File: src/rtl/hor_player_mover_if.sv
// Bundles the control inputs and status outputs of the horizontal player mover.
// The game controller drives through master; the mover itself uses slave.
interface hor_player_mover_if;
  logic       bludged;
  logic       left_button;
  logic       right_button;
  logic [9:0] ver_position;
  logic [9:0] hor_position;
  logic       clean;
  logic [3:0] bludge_time;

  modport master (
    output bludged,
    output left_button,
    output right_button,
    output ver_position,
    input  hor_position,
    input  clean,
    input  bludge_time
  );

  modport slave (
    input  bludged,
    input  left_button,
    input  right_button,
    input  ver_position,
    output hor_position,
    output clean,
    output bludge_time
  );
endinterface

File: src/rtl/hor_player_mover.sv
// Horizontal player mover: button-driven stepping, edge clamping and bludger stun.
// Define HOR_PLAYER_BLOCK_EN to stop the player overlapping the teammate vertical player.
module hor_player_mover #(
  parameter int PLAYER_RADIUS      = 16,
  parameter int INITIAL_HOR_POS    = 400,
  parameter int VER_POS            = 370,
  parameter int MOVEMENT_FREQUENCY = 250000,
  parameter int BLOCKING_BALL_X    = 240,
  parameter int LEFT_BOUNDARY      = 36,
  parameter int RIGHT_BOUNDARY     = 764,
  parameter int STUN_SECONDS       = 5,
  parameter int SECOND_CYCLES      = 50000000
) (
  input logic clk,
  input logic rst_n,
  hor_player_mover_if.slave bus
);

  localparam int STEP_W = (MOVEMENT_FREQUENCY > 1) ? $clog2(MOVEMENT_FREQUENCY) : 1;
  localparam int SEC_W  = (SECOND_CYCLES > 1) ? $clog2(SECOND_CYCLES) : 1;

  localparam logic [STEP_W-1:0] STEP_LAST = STEP_W'(MOVEMENT_FREQUENCY - 1);
  localparam logic [SEC_W-1:0]  SEC_LAST  = SEC_W'(SECOND_CYCLES - 1);

  localparam logic signed [10:0] LEFT_S  = 11'(LEFT_BOUNDARY);
  localparam logic signed [10:0] RIGHT_S = 11'(RIGHT_BOUNDARY);
  localparam logic [3:0]         STUN_INIT = 4'(STUN_SECONDS);

  typedef enum logic {
    IDLE,
    STUNNED
  } state_t;

  state_t            state_q, state_d;
  logic [9:0]        hor_q, hor_d;
  logic              clean_q, clean_d;
  logic [3:0]        btime_q, btime_d;
  logic [STEP_W-1:0] step_q, step_d;
  logic [SEC_W-1:0]  sec_q, sec_d;
  logic              bludged_q;

  logic              tick;
  logic              bludge_rise;
  logic              want_move;
  logic signed [10:0] cand;
  logic              in_bounds;
  logic              blocked;
  logic              move_ok;

  assign tick        = (step_q == STEP_LAST);
  assign bludge_rise = bus.bludged & ~bludged_q;

  // Candidate is formed in 11-bit signed space so pos-1 at zero cannot wrap.
  always_comb begin
    want_move = 1'b0;
    cand      = $signed({1'b0, hor_q});
    if (!bus.left_button && bus.right_button) begin
      want_move = 1'b1;
      cand      = $signed({1'b0, hor_q}) - 11'sd1;
    end else if (bus.left_button && !bus.right_button) begin
      want_move = 1'b1;
      cand      = $signed({1'b0, hor_q}) + 11'sd1;
    end
  end

  assign in_bounds = (cand >= LEFT_S) && (cand <= RIGHT_S);

`ifdef HOR_PLAYER_BLOCK_EN
  localparam logic [10:0]        MIN_GAP  = 11'(2 * PLAYER_RADIUS);
  localparam logic signed [10:0] ROW_S    = 11'(VER_POS);
  localparam logic signed [10:0] BLOCK_XS = 11'(BLOCKING_BALL_X);

  function automatic logic [10:0] abs_diff(input logic signed [10:0] a,
                                           input logic signed [10:0] b);
    logic signed [10:0] d;
    d = a - b;
    return (d < 0) ? 11'(-d) : 11'(d);
  endfunction

  logic in_row;
  assign in_row  = abs_diff($signed({1'b0, bus.ver_position}), ROW_S) < MIN_GAP;
  assign blocked = in_row && (abs_diff(cand, BLOCK_XS) < MIN_GAP);
`else
  logic unused_ver;
  assign unused_ver = ^bus.ver_position;
  assign blocked    = 1'b0;
`endif

  assign move_ok = want_move && in_bounds && !blocked;

  always_ff @(posedge clk or negedge rst_n) begin
    if (!rst_n) begin
      state_q   <= IDLE;
      hor_q     <= 10'(INITIAL_HOR_POS);
      clean_q   <= 1'b0;
      btime_q   <= 4'd0;
      step_q    <= '0;
      sec_q     <= '0;
      bludged_q <= 1'b0;
    end else begin
      state_q   <= state_d;
      hor_q     <= hor_d;
      clean_q   <= clean_d;
      btime_q   <= btime_d;
      step_q    <= step_d;
      sec_q     <= sec_d;
      bludged_q <= bus.bludged;
    end
  end

  // A stun edge outranks a coincident step tick; bludged edges are ignored while stunned.
  always_comb begin
    state_d = state_q;
    hor_d   = hor_q;
    clean_d = 1'b0;
    btime_d = btime_q;
    step_d  = tick ? '0 : step_q + STEP_W'(1);
    sec_d   = sec_q;

    case (state_q)
      IDLE: begin
        sec_d = '0;
        if (bludge_rise) begin
          state_d = STUNNED;
          btime_d = STUN_INIT;
        end else if (tick && move_ok) begin
          hor_d = cand[9:0];
        end
      end

      STUNNED: begin
        if (sec_q == SEC_LAST) begin
          sec_d = '0;
          if (btime_q <= 4'd1) begin
            btime_d = 4'd0;
            clean_d = 1'b1;
            state_d = IDLE;
          end else begin
            btime_d = btime_q - 4'd1;
          end
        end else begin
          sec_d = sec_q + SEC_W'(1);
        end
      end

      default: begin
        state_d = IDLE;
      end
    endcase
  end

  assign bus.hor_position = hor_q;
  assign bus.clean        = clean_q;
  assign bus.bludge_time  = btime_q;

endmodule

File: src/flat_wrapper.sv
// flat-port wrapper written by rule: the top's interface ports become plain ports
module hor_player_mover_flat 
#(
  parameter int PLAYER_RADIUS      = 16,
  parameter int INITIAL_HOR_POS    = 400,
  parameter int VER_POS            = 370,
  parameter int MOVEMENT_FREQUENCY = 250000,
  parameter int BLOCKING_BALL_X    = 240,
  parameter int LEFT_BOUNDARY      = 36,
  parameter int RIGHT_BOUNDARY     = 764,
  parameter int STUN_SECONDS       = 5,
  parameter int SECOND_CYCLES      = 50000000
)
  (clk, rst_n, bus_bludged, bus_left_button, bus_right_button, bus_ver_position, bus_hor_position, bus_clean, bus_bludge_time);
  hor_player_mover_if bus_i ();
  input logic clk;
  input logic rst_n;
  input wire logic [$bits(bus_i.bludged)-1:0] bus_bludged;
  input wire logic [$bits(bus_i.left_button)-1:0] bus_left_button;
  input wire logic [$bits(bus_i.right_button)-1:0] bus_right_button;
  input wire logic [$bits(bus_i.ver_position)-1:0] bus_ver_position;
  output wire logic [$bits(bus_i.hor_position)-1:0] bus_hor_position;
  output wire logic [$bits(bus_i.clean)-1:0] bus_clean;
  output wire logic [$bits(bus_i.bludge_time)-1:0] bus_bludge_time;
  assign bus_i.bludged = bus_bludged;
  assign bus_i.left_button = bus_left_button;
  assign bus_i.right_button = bus_right_button;
  assign bus_i.ver_position = bus_ver_position;
  assign bus_hor_position = bus_i.hor_position;
  assign bus_clean = bus_i.clean;
  assign bus_bludge_time = bus_i.bludge_time;
  hor_player_mover #(.PLAYER_RADIUS(PLAYER_RADIUS), .INITIAL_HOR_POS(INITIAL_HOR_POS), .VER_POS(VER_POS), .MOVEMENT_FREQUENCY(MOVEMENT_FREQUENCY), .BLOCKING_BALL_X(BLOCKING_BALL_X), .LEFT_BOUNDARY(LEFT_BOUNDARY), .RIGHT_BOUNDARY(RIGHT_BOUNDARY), .STUN_SECONDS(STUN_SECONDS), .SECOND_CYCLES(SECOND_CYCLES)) u_core (.clk(clk), .rst_n(rst_n), .bus(bus_i));
endmodule
File: config.mk
export PLATFORM = ihp-sg13g2
export DESIGN_NAME = hor_player_mover_flat
export DESIGN_NICKNAME = d
export VERILOG_FILES = /design/src/rtl/hor_player_mover_if.sv /design/src/rtl/hor_player_mover.sv /design/src/flat_wrapper.sv
export SDC_FILE = /design/constraint.sdc
export NUM_CORES = 1
export LEC_CHECK = 0
export ABC_AREA = 1
export BUFFER_PORTS_ARGS = -buffer_cell sg13g2_buf_4
export CORE_UTILIZATION = 59
export CTS_CLUSTER_DIAMETER = 80
export DETAILED_ROUTE_END_ITERATION = 8
export PLACE_DENSITY = 0.81
export SLEW_MARGIN = 40
export SYNTH_ARGS = -nofsm -noshare
export SYNTH_HDL_FRONTEND = slang
export SYNTH_SLANG_ARGS = --single-unit
File: constraint.sdc
create_clock -name clk -period 1.8 [get_ports clk]
set_clock_uncertainty 0.05 [all_clocks]
set_input_delay 0.36 -clock clk [delete_from_list [all_inputs] [get_ports clk]]
set_output_delay 0.36 -clock clk [all_outputs]
set_load 0.02 [all_outputs]
File: ihp-sg13g2_excerpts/config.mk
# Excerpt of ihp-sg13g2/config.mk
# The design's config.mk overrides what is set with ?=.
export DONT_USE_CELLS += \
sg13g2_lgcp_1 \
sg13g2_sighold \
sg13g2_slgcp_1 \
sg13g2_dfrbp_2
export IO_PLACER_V ?= Metal2
export IO_PLACER_H ?= Metal3
export CORE_MARGIN ?= 17.5
export PLACE_DENSITY ?= 0.65
export MIN_ROUTING_LAYER    ?= Metal2
export MAX_ROUTING_LAYER    ?= Metal5
File: ihp-sg13g2_excerpts/tech.lef
# Excerpt of ihp-sg13g2/lef/sg13g2_tech.lef
LAYER Metal1
  TYPE ROUTING ;
  DIRECTION HORIZONTAL ;
  PITCH 0.42 ;
  WIDTH 0.16 ;
END Metal1
LAYER Metal2
  TYPE ROUTING ;
  DIRECTION VERTICAL ;
  PITCH 0.48 ;
  WIDTH 0.20 ;
END Metal2
LAYER Metal3
  TYPE ROUTING ;
  DIRECTION HORIZONTAL ;
  PITCH 0.42 ;
  WIDTH 0.20 ;
END Metal3
LAYER Metal4
  TYPE ROUTING ;
  DIRECTION VERTICAL ;
  PITCH 0.48 ;
  WIDTH 0.20 ;
END Metal4
LAYER Metal5
  TYPE ROUTING ;
  DIRECTION HORIZONTAL ;
  PITCH 0.42 ;
  WIDTH 0.20 ;
END Metal5
# Excerpt of ihp-sg13g2/lef/sg13g2_stdcell.lef
SITE CoreSite
  CLASS CORE ;
  SIZE 0.48 BY 3.78 ;
END CoreSite
File: ihp-sg13g2_excerpts/setRC.tcl
# Excerpt of ihp-sg13g2/setRC.tcl
# kohm/um and pF/um, for estimates until the routed wires are extracted.
set_layer_rc -layer Metal2 -resistance 2.53519E-03 -capacitance 1.69121E-04
set_layer_rc -layer Metal3 -resistance 1.54329E-03 -capacitance 1.82832E-04
set_layer_rc -layer Metal4 -resistance 6.31424E-04 -capacitance 1.66454E-04
set_layer_rc -layer Metal5 -resistance 6.84051E-04 -capacitance 8.57431E-05
set_wire_rc -signal -resistance 2.07259E-03 -capacitance 1.73072E-04
set_wire_rc -clock -resistance 2.48603E-03 -capacitance 1.44812E-04
File: ihp-sg13g2_excerpts/cells.lib
/* Excerpt of the cell library that the flow read, with its values unchanged. It holds, for a
   selection of cell families, the type with the most instances after synthesis (run 1). It also
   covers part of the worst setup path after synthesis (run 1). Some of that path's arcs have their
   delay table, in full. Other cells, attributes and tables are omitted. */
/* ihp-sg13g2/lib/sg13g2_stdcell_typ_1p20V_25C.lib */
library (sg13g2_stdcell_typ_1p20V_25C) {
  delay_model : table_lookup;
  capacitive_load_unit (1,pf);
  leakage_power_unit : "1pW";
  time_unit : "1ns";
  voltage_unit : "1V";
  nom_temperature : 25;
  nom_voltage : 1.2;
  operating_conditions (sg13g2_stdcell_typ_1p20V_25C) {
    process : 1;
    temperature : 25;
    voltage : 1.2;
  }
  lu_table_template (TIMING_DELAY_7x7ds1) {
    variable_1 : input_net_transition;
    variable_2 : total_output_net_capacitance;
  }
  cell (sg13g2_dfrbpq_1) {
    area : 48.9888;
    cell_leakage_power : 510.516;
    pin (Q) {
      direction : "output";
      function : "IQ";
    }
    pin (CLK) {
      direction : "input";
      capacitance : 0.00276968;
    }
    pin (D) {
      direction : "input";
      capacitance : 0.00141962;
    }
    pin (RESET_B) {
      direction : "input";
      capacitance : 0.00508666;
    }
    ff (IQ,IQN) {
      clear : "RESET_B'";
      clocked_on : "CLK";
      next_state : "D";
    }
  }
  cell (sg13g2_inv_1) {
    area : 5.4432;
    cell_leakage_power : 63.0032;
    pin (Y) {
      direction : "output";
      function : "!(A)";
    }
    pin (A) {
      direction : "input";
      capacitance : 0.00286745;
    }
  }
  cell (sg13g2_nand2_1) {
    area : 7.2576;
    cell_leakage_power : 81.2456;
    pin (Y) {
      direction : "output";
      function : "!(A*B)";
    }
    pin (A) {
      direction : "input";
      capacitance : 0.00288593;
    }
    pin (B) {
      direction : "input";
      capacitance : 0.00297812;
    }
  }
  cell (sg13g2_nor2_1) {
    area : 7.2576;
    cell_leakage_power : 82.9235;
    pin (Y) {
      direction : "output";
      function : "!(A+B)";
      timing () {
        related_pin : "B";
        timing_sense : negative_unate;
        timing_type : combinational;
        cell_rise (TIMING_DELAY_7x7ds1) {
          index_1 ("0.0186, 0.0966, 0.174, 0.3294, 0.6408, 1.263, 2.5074");
          index_2 ("0.001, 0.0234, 0.039, 0.0648, 0.108, 0.18, 0.3");
          values ( \
            "0.0354437, 0.167884, 0.257977, 0.406183, 0.654438, 1.06774, 1.75696", \
            "0.0583183, 0.203188, 0.293381, 0.442158, 0.690831, 1.10461, 1.79402", \
            "0.0706742, 0.236449, 0.327929, 0.476635, 0.725244, 1.14, 1.82824", \
            "0.0875366, 0.294866, 0.395804, 0.54924, 0.798443, 1.21217, 1.90141", \
            "0.110238, 0.382659, 0.507416, 0.682432, 0.944948, 1.36212, 2.05097", \
            "0.139966, 0.503209, 0.664244, 0.885028, 1.19355, 1.64636, 2.34522", \
            "0.178398, 0.659607, 0.878351, 1.16965, 1.5666, 2.11326, 2.89652" \
          );
        }
      }
    }
    pin (A) {
      direction : "input";
      capacitance : 0.00304068;
    }
    pin (B) {
      direction : "input";
      capacitance : 0.00291906;
    }
  }
  cell (sg13g2_xnor2_1) {
    area : 14.5152;
    cell_leakage_power : 194.767;
    pin (Y) {
      direction : "output";
      function : "!(A^B)";
      timing () {
        related_pin : "B";
        timing_sense : non_unate;
        timing_type : combinational;
        cell_rise (TIMING_DELAY_7x7ds1) {
          index_1 ("0.0186, 0.0966, 0.174, 0.3294, 0.6408, 1.263, 2.5074");
          index_2 ("0.001, 0.0234, 0.039, 0.0648, 0.108, 0.18, 0.3");
          values ( \
            "0.04714, 0.18021, 0.270233, 0.418857, 0.667403, 1.08137, 1.77114", \
            "0.0754391, 0.216223, 0.306536, 0.455278, 0.70431, 1.11826, 1.80917", \
            "0.0931871, 0.250497, 0.341779, 0.490536, 0.739384, 1.15429, 1.84316", \
            "0.117208, 0.310498, 0.410206, 0.56315, 0.812356, 1.22616, 1.91621", \
            "0.149833, 0.402467, 0.524303, 0.697577, 0.959387, 1.37655, 2.06584", \
            "0.191337, 0.52849, 0.685582, 0.903255, 1.20989, 1.66133, 2.36013", \
            "0.243792, 0.692733, 0.905899, 1.19166, 1.58563, 2.13011, 2.91259" \
          );
        }
      }
    }
    pin (A) {
      direction : "input";
      capacitance : 0.00562179;
    }
    pin (B) {
      direction : "input";
      capacitance : 0.00508831;
    }
  }
}
# Cells and area after synthesis (run 1), for the excerpt's cell types
# synth_cells_by_type
lib_cell,n,area_um2
nand2_1,77,558.8
inv_1,66,359.3
dfrbpq_1,61,2988.3
nor2_1,53,384.7
xnor2_1,14,203.2
types not in the excerpt (19),140,1389.8
total,411,5884.1

# Worst setup path after synthesis (run 1), arc by arc
# OpenSTA, ideal clock, no wires.
# synth_launch
path_type,input-to-reg
input_arrival_ns,0.3600
# synth_arcs
lib_cell,arc,edges,in_slew_ns,fanout,load_pF,arc_delay_ns,out_arrival_ns
inv_1,A->Y,fall->rise,0.0000,2,0.0059,0.0288,0.3888
nand3_1,A->Y,rise->fall,0.0284,3,0.0088,0.0953,0.4842
nor3_1,C->Y,fall->rise,0.1093,2,0.0058,0.1275,0.6117
nand3_1,A->Y,rise->fall,0.1236,2,0.0057,0.1074,0.7191
nor2_1,B->Y,fall->rise,0.0875,3,0.0088,0.1054,0.8245
nand3_1,A->Y,rise->fall,0.1001,2,0.0057,0.1012,0.9257
nand2_1,A->Y,fall->rise,0.0835,1,0.0029,0.0473,0.9730
nand2_1,A->Y,rise->fall,0.0380,1,0.0051,0.0537,1.0267
xnor2_1,B->Y,fall->rise,0.0444,4,0.0153,0.1431,1.1698
inv_1,A->Y,rise->fall,0.1621,1,0.0029,0.0569,1.2267
nand2_1,B->Y,fall->rise,0.0402,2,0.0052,0.0465,1.2732
buf_1,A->X,rise->rise,0.0386,10,0.0310,0.1453,1.4185
nand3_1,C->Y,rise->fall,0.1345,1,0.0029,0.1033,1.5218
nand2_1,B->Y,fall->rise,0.0727,1,0.0014,0.0457,1.5675
# synth_capture
arrival_ns,1.5675
t_required_ns,1.6309
setup_slack_ns,0.0634

==> results.cfg, run 1 <==
[status]
violations = max-fanout violations
status = complete, but fails checks

[worst_setup_path]
setup.worst_path.start = u_core.sec_q[0]
cp.arrival_ns = 1.86
end_kind = flip-flop
cp_max_fo = 5
cp.required_ns = 1.96
startpoint_type = flip-flop
slowest_delay_ns = 0.20
worstSetupPathType = flip-flop to flip-flop
cpMaxStageDelayCell = dfrbpq_2
cp_cell_sequence = nand3_1 -> nor3_2 -> nand4_1 -> nor3_2 -> nand4_1 -> buf_2 -> nor3_2 -> nand2_2 -> nor2b_2 -> nor2_2 -> nor2_2
r2r-start = u_core.sec_q[0]
crit_top_cell = nor3_2

[clock_tree]
clkTransAtPathRegs_ns = 0.03
cts_buffer_depth = 2
numCtsBuffers = 17
cts_tree = built
htree_levels = 4
cts_sinks = 61
clk_latency_ns = 0.33
cts-root-buf = buf_4
postCtsHoldBufs = 0

[global_route]
grt_overflow_total = 0
antenna_found_initial = 0
grtUsageTotal = 0.07645
grt_pass1_wl_microns = 15760
grt_pass1_vias = 2864
grt_max_degree = 17

[yosys]
synth_top_area_cell = dfrbpq_1
yosysWarnings = 1
syn_inst = 411
synth.distinct_cells = 24
synth_nets = 426
synth_area_sq_um = 5884
ys_seq_area_frac = 0.5079
synth-seq-cells = 61
yosys.area.top_type_share = 0.5079
syn_avg_cell_area_sq_um = 14.32
synth_area_leaders = dfrbpq_1, nand2_1, nor2_1, nor3_1, inv_1

[sta]
slew_viol_final = 0
setup_tns_ns = 0
layout_min_cycle_time_ns = 1.699
rsz0062_at_grt = true
fin_ws_ns = 0.1005
relSlewSlack = 0.8371
worstMarginPinSlew_ns = 0.4086
timing.final.crit_share = 0.9442
fmax_mhz = 588.4
drv_fanout = 1
hold_ws_ns = 0.07476
hold_violations = 0
setup_viol = 0

[cells_and_area]
drive_gt1_frac = 0.1579
final_common_cell = nand2_1
fin_cells = 513
nNetsFinal = 527
diodes = 0
layout_common_cells = nand2_1, inv_1, buf_1
area_growth_pct = 20.88

[drt]
via_count = 2887
drt-pass1-iter-count = 4
drt-wirelength-per-cell_microns = 18.69
ant_nets = 0
drcViolationCount = 0
drt-total-wl_microns = 9590
drt-vias-per-instance = 5.628
drt_iter0_drc = 188

[power_and_ir_drop]
p_per_area_nw_per_um2 = 463.1
ir_drop_uv = 6126
internal_power_mw = 2.743
sequentialPowerShare = 0.613
comb_power_share = 0.072
power.total_mw = 3.293
clkPwrFrac = 0.315
p_sw_uw = 550.5
switching_share = 0.1672
leakage_nw = 208.4

[job]
maxCapViolations = 0

[floorplanning]
die_x_microns = 134.9
die_area_sq_um = 18190
rows = 26
core_sq_um = 9765
fp.dieH_microns = 134.9
num_io_pins = 30
initial_utilization = 0.6026
taps = 0

[placement]
hpwl_microns = 7211
portBuffers = 19
place_congestion = 0.4651
post-place-ws_ns = -0.1398
placedCellCount = 476

[min_path]
hp-start = bus_bludged
hold_class = input pin to flip-flop
worst paths after layout:
path	cells past startpoint	endpoint	slack, ns
max	11	u_core.sec_q[25]	0.10
min	1	u_core.bludged_q	0.07
max reg2reg	11	u_core.sec_q[25]	0.10
min reg2reg	1	u_core.step_q[0]	0.21
max in group asynchronous	3	u_core.step_q[0]	0.98
min in group asynchronous	1	u_core.bus.hor_position[2]	0.18
power groups by stage:
stage	Sequential, mW	Clock, mW	Combinational [mW]
final	2.02	1.04	0.238
after global routing	2.03	1.13	0.267
after CTS	2.01	1.06	0.229
after detailed placement	2.03	0	0.224
after floorplan	2.03	0	0.124
after global placement	2.02	0	0.217
critical path: cells and delay by family (launching register included):
kind / cells / cell delay (ns)
DFF: 1 / 0.20
buffers and inverters: 1 / 0.12
and+or+nand+nor: 10 / 1.21
synthesized netlist by cell type:
cell type   n
and4_1      1
nor2b_1     6
xnor2_1    14
inv_1      66
nand2_2     4
nor2b_2     2
nand3_1    31
nor3_2      4
nor4_2      1
a21oi_1    11
dfrbpq_1   61
buf_2       1
nand4_1    11
nand2_1    77
and2_1      2
a21oi_2     1
xor2_1      3
o21ai_1     5
buf_1       2
nor2_1     53
nor4_1      5
nor3_1     40
nor2_2      6
nand2b_1    4
flip-flops by register name (all words and copies together) (netlist names):
signal and count:
u_core.step_q 18, u_core.bus.clean 1, u_core.sec_q 26, u_core.bus.bludge_time 4, u_core.bus.hor_position 10, u_core.state_q 1, u_core.bludged_q 1
cell families (layout without fill, tap and decap cells):
family                    after synthesis  after routing  share of synthesized area
and+or+nand+nor                       247            247                     0.3580
AOI/OAI and AO/OA                      17             17                    0.02714
DFF                                    61             61                     0.5079
buffers and inverters                  69            171                    0.06506
xor gates and xnor gates               17             17                    0.04194
layer usage:
layer / vias to the layer above / global-route usage / routed length, microns
Metal1: 1573 / - / -
Metal2: 1248 / 0.2015 / 5397
Metal4: 0 / 0 / 301
Metal3: 66 / 0.1146 / 3891
Metal5: - / 0 / 0
what timing repair did:
action,in CTS,in global routing
setup endpoints to repair,2,19
setup buffers,0,17
pin swaps,0,14
gates resized for setup,1,21
layout make-up:
class / count / area, sq um
timing repair buffer: 85 / 769.3
clock inverter: 3 / 16.33
multi-input combinational: 281 / 2578
fill: 451 / 2653
sequential: 61 / 2997
inverter: 66 / 359.3
clock buffer: 17 / 391.9
stage by stage:
| stage | util | area, sq um |
|---|---|---|
| floorplan | - | 5884 |
| global placement | 0.6657 | 6501 |
| detailed placement | 0.6657 | 6501 |
| CTS | 0.7083 | 6916 |
| global route | 0.7284 | 7112 |
| finish | 0.7284 | 7112 |
No activity file was read; power rests on OpenSTA's default activity.
==> inputs of run 2 (changes only) <==
Settings changed: RECOVER_POWER set to 100.
==> results.cfg, run 2 (synthesized netlist as in run 1, its figures left out) <==
[floorplanning]
die_area_sq_um = 18190
taps = 0
initial_utilization = 0.6026
die_x_microns = 134.9
rows = 26
core_sq_um = 9765
fp.dieH_microns = 134.9
num_io_pins = 30

[sta]
setup_tns_ns = 0
fin_ws_ns = 0.1017
slew_viol_final = 0
worstMarginPinSlew_ns = 0.4086
hold_violations = 0
drv_fanout = 1
setup_viol = 0
rsz0062_at_grt = true
layout_min_cycle_time_ns = 1.698
timing.final.crit_share = 0.9435
relSlewSlack = 0.8371
fmax_mhz = 588.8

[cells_and_area]
final_common_cell = nand2_1
largest_reg_flops = 26
diodes = 0
top_register = u_core.sec_q
area_growth_pct = 20.75
nFillCells = 452
nNetsFinal = 527
fin_cells = 513
drive_gt1_frac = 0.1540
layout_common_cells = nand2_1, inv_1, buf_1

[drt]
drt_iter0_drc = 203
ant_nets = 0
drt-pass1-iter-count = 4
drt-vias-per-instance = 5.620
metal2Wirelength_microns = 5392
wl_metal3_microns = 3895
drt-wirelength-per-cell_microns = 18.68
via_count = 2883
top_layer_used = Metal4
wl_metal4_microns = 296
drt-total-wl_microns = 9585
drcViolationCount = 0

[global_route]
antenna_found_initial = 0
grt_max_degree = 17
grt_pass1_vias = 2864
grtUsageTotal = 0.07645
grt_pass1_wl_microns = 15760
grt_overflow_total = 0

[power_and_ir_drop]
p_per_area_nw_per_um2 = 463.4
ir_drop_uv = 6126
leakage_nw = 208.5

[placement]
place_congestion = 0.4651
hpwl_microns = 7211
post-place-ws_ns = -0.1398
placedCellCount = 476
portBuffers = 19

[min_path]
hold_class = flip-flop to flip-flop
holdPathEnd = u_core.step_q[0]
hp-start = u_core.step_q[0]
hold_path_depth = 1

[worst_setup_path]
cp.arrival_ns = 1.86
worstSetupPathType = flip-flop to flip-flop
reg2reg_depth = 11
r2r_end = u_core.sec_q[25]
cp_cell_sequence = nand3_1 -> nor3_2 -> nand4_1 -> nor3_2 -> nand4_1 -> buf_2 -> nor3_2 -> nand2_2 -> nor2b_2 -> nor2_2 -> nor2_2
crit_top_cell = nor3_2
slowest_delay_ns = 0.20
cp_max_fo = 5
r2r-start = u_core.sec_q[0]
setup.worst_path.start = u_core.sec_q[0]
reg2reg_slack_ns = 0.10
startpoint_type = flip-flop
cpMaxStageDelayCell = dfrbpq_2
cp.required_ns = 1.96
end_kind = flip-flop

[status]
violations = max-fanout violations
status = complete, but fails checks

[clock_tree]
cts_sinks = 61
postCtsHoldBufs = 0
cts_tree = built
cts-root-buf = buf_4
htree_levels = 4
cts_buffer_depth = 2
numCtsBuffers = 17
clk_latency_ns = 0.33
clkTransAtPathRegs_ns = 0.03

[job]
maxCapViolations = 0
## run 2: cell type report
cell class / count / area [sq um] / share of cell area
clock buffers: 17 / 391.9 / 0.05516
clock inverters: 3 / 16.33 / 0.002298
flip-flops and latches: 61 / 2997 / 0.4219
repair buffers: 85 / 762.0 / 0.1073
inverters: 66 / 359.3 / 0.05056
multi-input cells: 281 / 2578 / 0.3629
## run 2: worst max-delay path: cells and delay by family, from the launching register on
kind | cells | cell delay (ns)
DFF | 1 | 0.20
buffers and inverters | 1 | 0.12
and+or+nand+nor | 10 | 1.21
## run 2: repair_timing
action                                  CTS  global route
pin swaps                                 0            14
hold endpoints to repair                  0             0
gates resized for setup                   1            21
endpoints found under the setup margin    2            19
setup buffers                             0            17
## run 2: routing by layer
| metal | vias up | global-route usage |
|---|---|---|
| Metal5 | - | 0 |
| Metal4 | 0 | 0 |
| Metal3 | 64 | 0.1146 |
| Metal2 | 1246 | 0.2015 |
| Metal1 | 1573 | - |
## run 2: metrics by stage
step / total power, mW / utilization / hold slack [ns] / instance area [sq um]
CTS: 3.301 / 0.7083 / 0.06534 / 6916
detailed placement: 2.253 / 0.6657 / 0.2123 / 6501
floorplan: 2.154 / - / 0.1960 / 5884
global route: 3.420 / 0.7276 / 0.1886 / 7105
finish: 3.292 / 0.7276 / 0.2126 / 7105
global placement: 2.242 / 0.6657 / 0.2071 / 6501
## run 2: worst max path at each step
stage                                 end
2_1_floorplan  u_core.bus.hor_position[2]
3_3_place_gp   u_core.bus.hor_position[6]
3_5_place_dp   u_core.bus.hor_position[2]
4_1_cts                 u_core.step_q[15]
5_1_grt                 u_core.step_q[14]
6_report                 u_core.sec_q[25]
## run 2: power breakdown
part / switching, mW / internal [mW]
sequential: 0.0497 / 1.97
clock: 0.365 / 0.673
combinational: 0.136 / 0.101
==> inputs of run 3 (changes only) <==
Settings changed: ABC_CLOCK_PERIOD_IN_PS set to 1800, PLACE_DENSITY 0.81 to 0.78.
==> results.cfg, run 3 (synthesized netlist as in run 1, its figures left out) <==
[status]
status = complete, but fails checks
violations = max-fanout violations

[placement]
post-place-ws_ns = -0.1547
hpwl_microns = 7457
place_congestion = 0.4668
portBuffers = 19

[clock_tree]
clkTransAtPathRegs_ns = 0.03
cts_sinks = 61
cts_buffer_depth = 2
cts_tree = built
clk_latency_ns = 0.33
numCtsBuffers = 17
htree_levels = 4
cts-root-buf = buf_4

[drt]
metal2Wirelength_microns = 5464
drt-wirelength-per-cell_microns = 18.89
drt_iter0_drc = 206
drt-pass1-iter-count = 4
drt-vias-per-instance = 5.652
ant_nets = 0
wl_metal4_microns = 273
top_layer_used = Metal4
wl_metal3_microns = 4029
drcViolationCount = 0
via_count = 2922
drt-total-wl_microns = 9766

[cells_and_area]
diodes = 0
nNetsFinal = 531
top_register = u_core.sec_q
area_growth_pct = 22.94
layout_common_cells = inv_1, buf_1, dfrbpq_1
drive_gt1_frac = 0.1934
final_common_cell = inv_1
largest_reg_flops = 26
final_util = 0.7408

[global_route]
grt_overflow_total = 0
grt_pass1_wl_microns = 16310
grt_max_degree = 17
antenna_found_initial = 0
grt_pass1_vias = 2884
grtUsageTotal = 0.07917

[sta]
setup_viol = 0
layout_min_cycle_time_ns = 1.730
slew_viol_final = 0
relSlewSlack = 0.8355
rsz0062_at_grt = true
drv_fanout = 1
fin_ws_ns = 0.07001
fmax_mhz = 578.0
hold_violations = 0
worstMarginPinSlew_ns = 0.4126
timing.final.crit_share = 0.9611

[power_and_ir_drop]
power.total_mw = 3.304
leakage_nw = 199.2
ir_drop_uv = 3367
p_per_area_nw_per_um2 = 456.7

[worst_setup_path]
cp.arrival_ns = 1.88
startpoint_type = flip-flop
end_kind = flip-flop
cp_max_fo = 5
cp.required_ns = 1.95
worstSetupPathType = flip-flop to flip-flop

[job]
maxCapViolations = 0

[floorplanning]
rows = 26
die_area_sq_um = 18190
initial_utilization = 0.6026
fp.dieH_microns = 134.9
taps = 0
num_io_pins = 30
core_sq_um = 9765
die_x_microns = 134.9

[min_path]
hold_class = flip-flop to flip-flop
-- run 3: cell count changes in the layout (fill, tap and decap cells not counted), moves of 2 or more --
cell,change
nand2_1,-19
nand2_2,+19
buf_1,+4
dfrbpq_1,+2
dfrbpq_2,-2
nor3_1,-2
nor3_2,+2
-- run 3: what timing repair did --
action / CTS / global route
setup buffers: 0 / 24
hold endpoints to repair: 0 / 0
gates resized for setup: 0 / 43
hold buffers: 0 / 0
endpoints found under the setup margin: 0 / 30
-- run 3: worst paths after layout --
kind | from | endpoint | slack, ns | depth (start not counted)
worst max-delay path | u_core.sec_q[1] | u_core.sec_q[24] | 0.07 | 10
worst min-delay path | u_core.step_q[0] | u_core.step_q[0] | 0.22 | 1
worst max register to register | u_core.sec_q[1] | u_core.sec_q[24] | 0.07 | 10
worst min register to register | u_core.step_q[0] | u_core.step_q[0] | 0.22 | 1
max in group asynchronous | rst_n | u_core.step_q[8] | 0.89 | 3
min in group asynchronous | rst_n | u_core.bus.hor_position[7] | 0.26 | 1
-- run 3: layer usage --
metal	GRT usage	up-vias
Metal5	0	-
Metal4	0	0
Metal3	0.1214	66
Metal2	0.2051	1275
Metal1	-	1581
-- run 3: final cells by class --
type | instances | area, sq um
Timing Repair Buffer | 89 | 805.6
Sequential cell | 61 | 2994
Inverter | 66 | 361.1
Clock inverter | 3 | 16.33
Multi-Input combinational cell | 281 | 2665
Clock buffer | 17 | 391.9
Fill cell | 459 | 2531
-- run 3: per-stage QoR --
step           hold slack [ns]  cell area [sq um]  instances  TNS [ns]
6_report                0.2212               7234        517         0
5_1_grt                 0.1928               7234        517    -1.092
4_1_cts                0.06286               6909        495         0
3_5_place_dp            0.2129               6501        475    -1.384
3_3_place_gp            0.2056               6501        475   -0.8945
2_1_floorplan           0.1960               5884        411         0
-- run 3: worst max-delay path, cell delays in order, from the launching register on --
cell and delay, ns:
dfrbpq_2 0.19, nand3_1 0.15, nor3_2 0.17, nand4_1 0.19, nor3_2 0.17, nand4_1 0.14
buf_2 0.11, nor3_2 0.17, buf_1 0.11, a21oi_1 0.06, nor3_1 0.09
-- run 3: power by group --
part / total, mW / internal, mW / switching (mW)
registers: 2.01 / 1.97 / 0.0477
logic: 0.242 / 0.106 / 0.136
clock network: 1.05 / 0.673 / 0.375
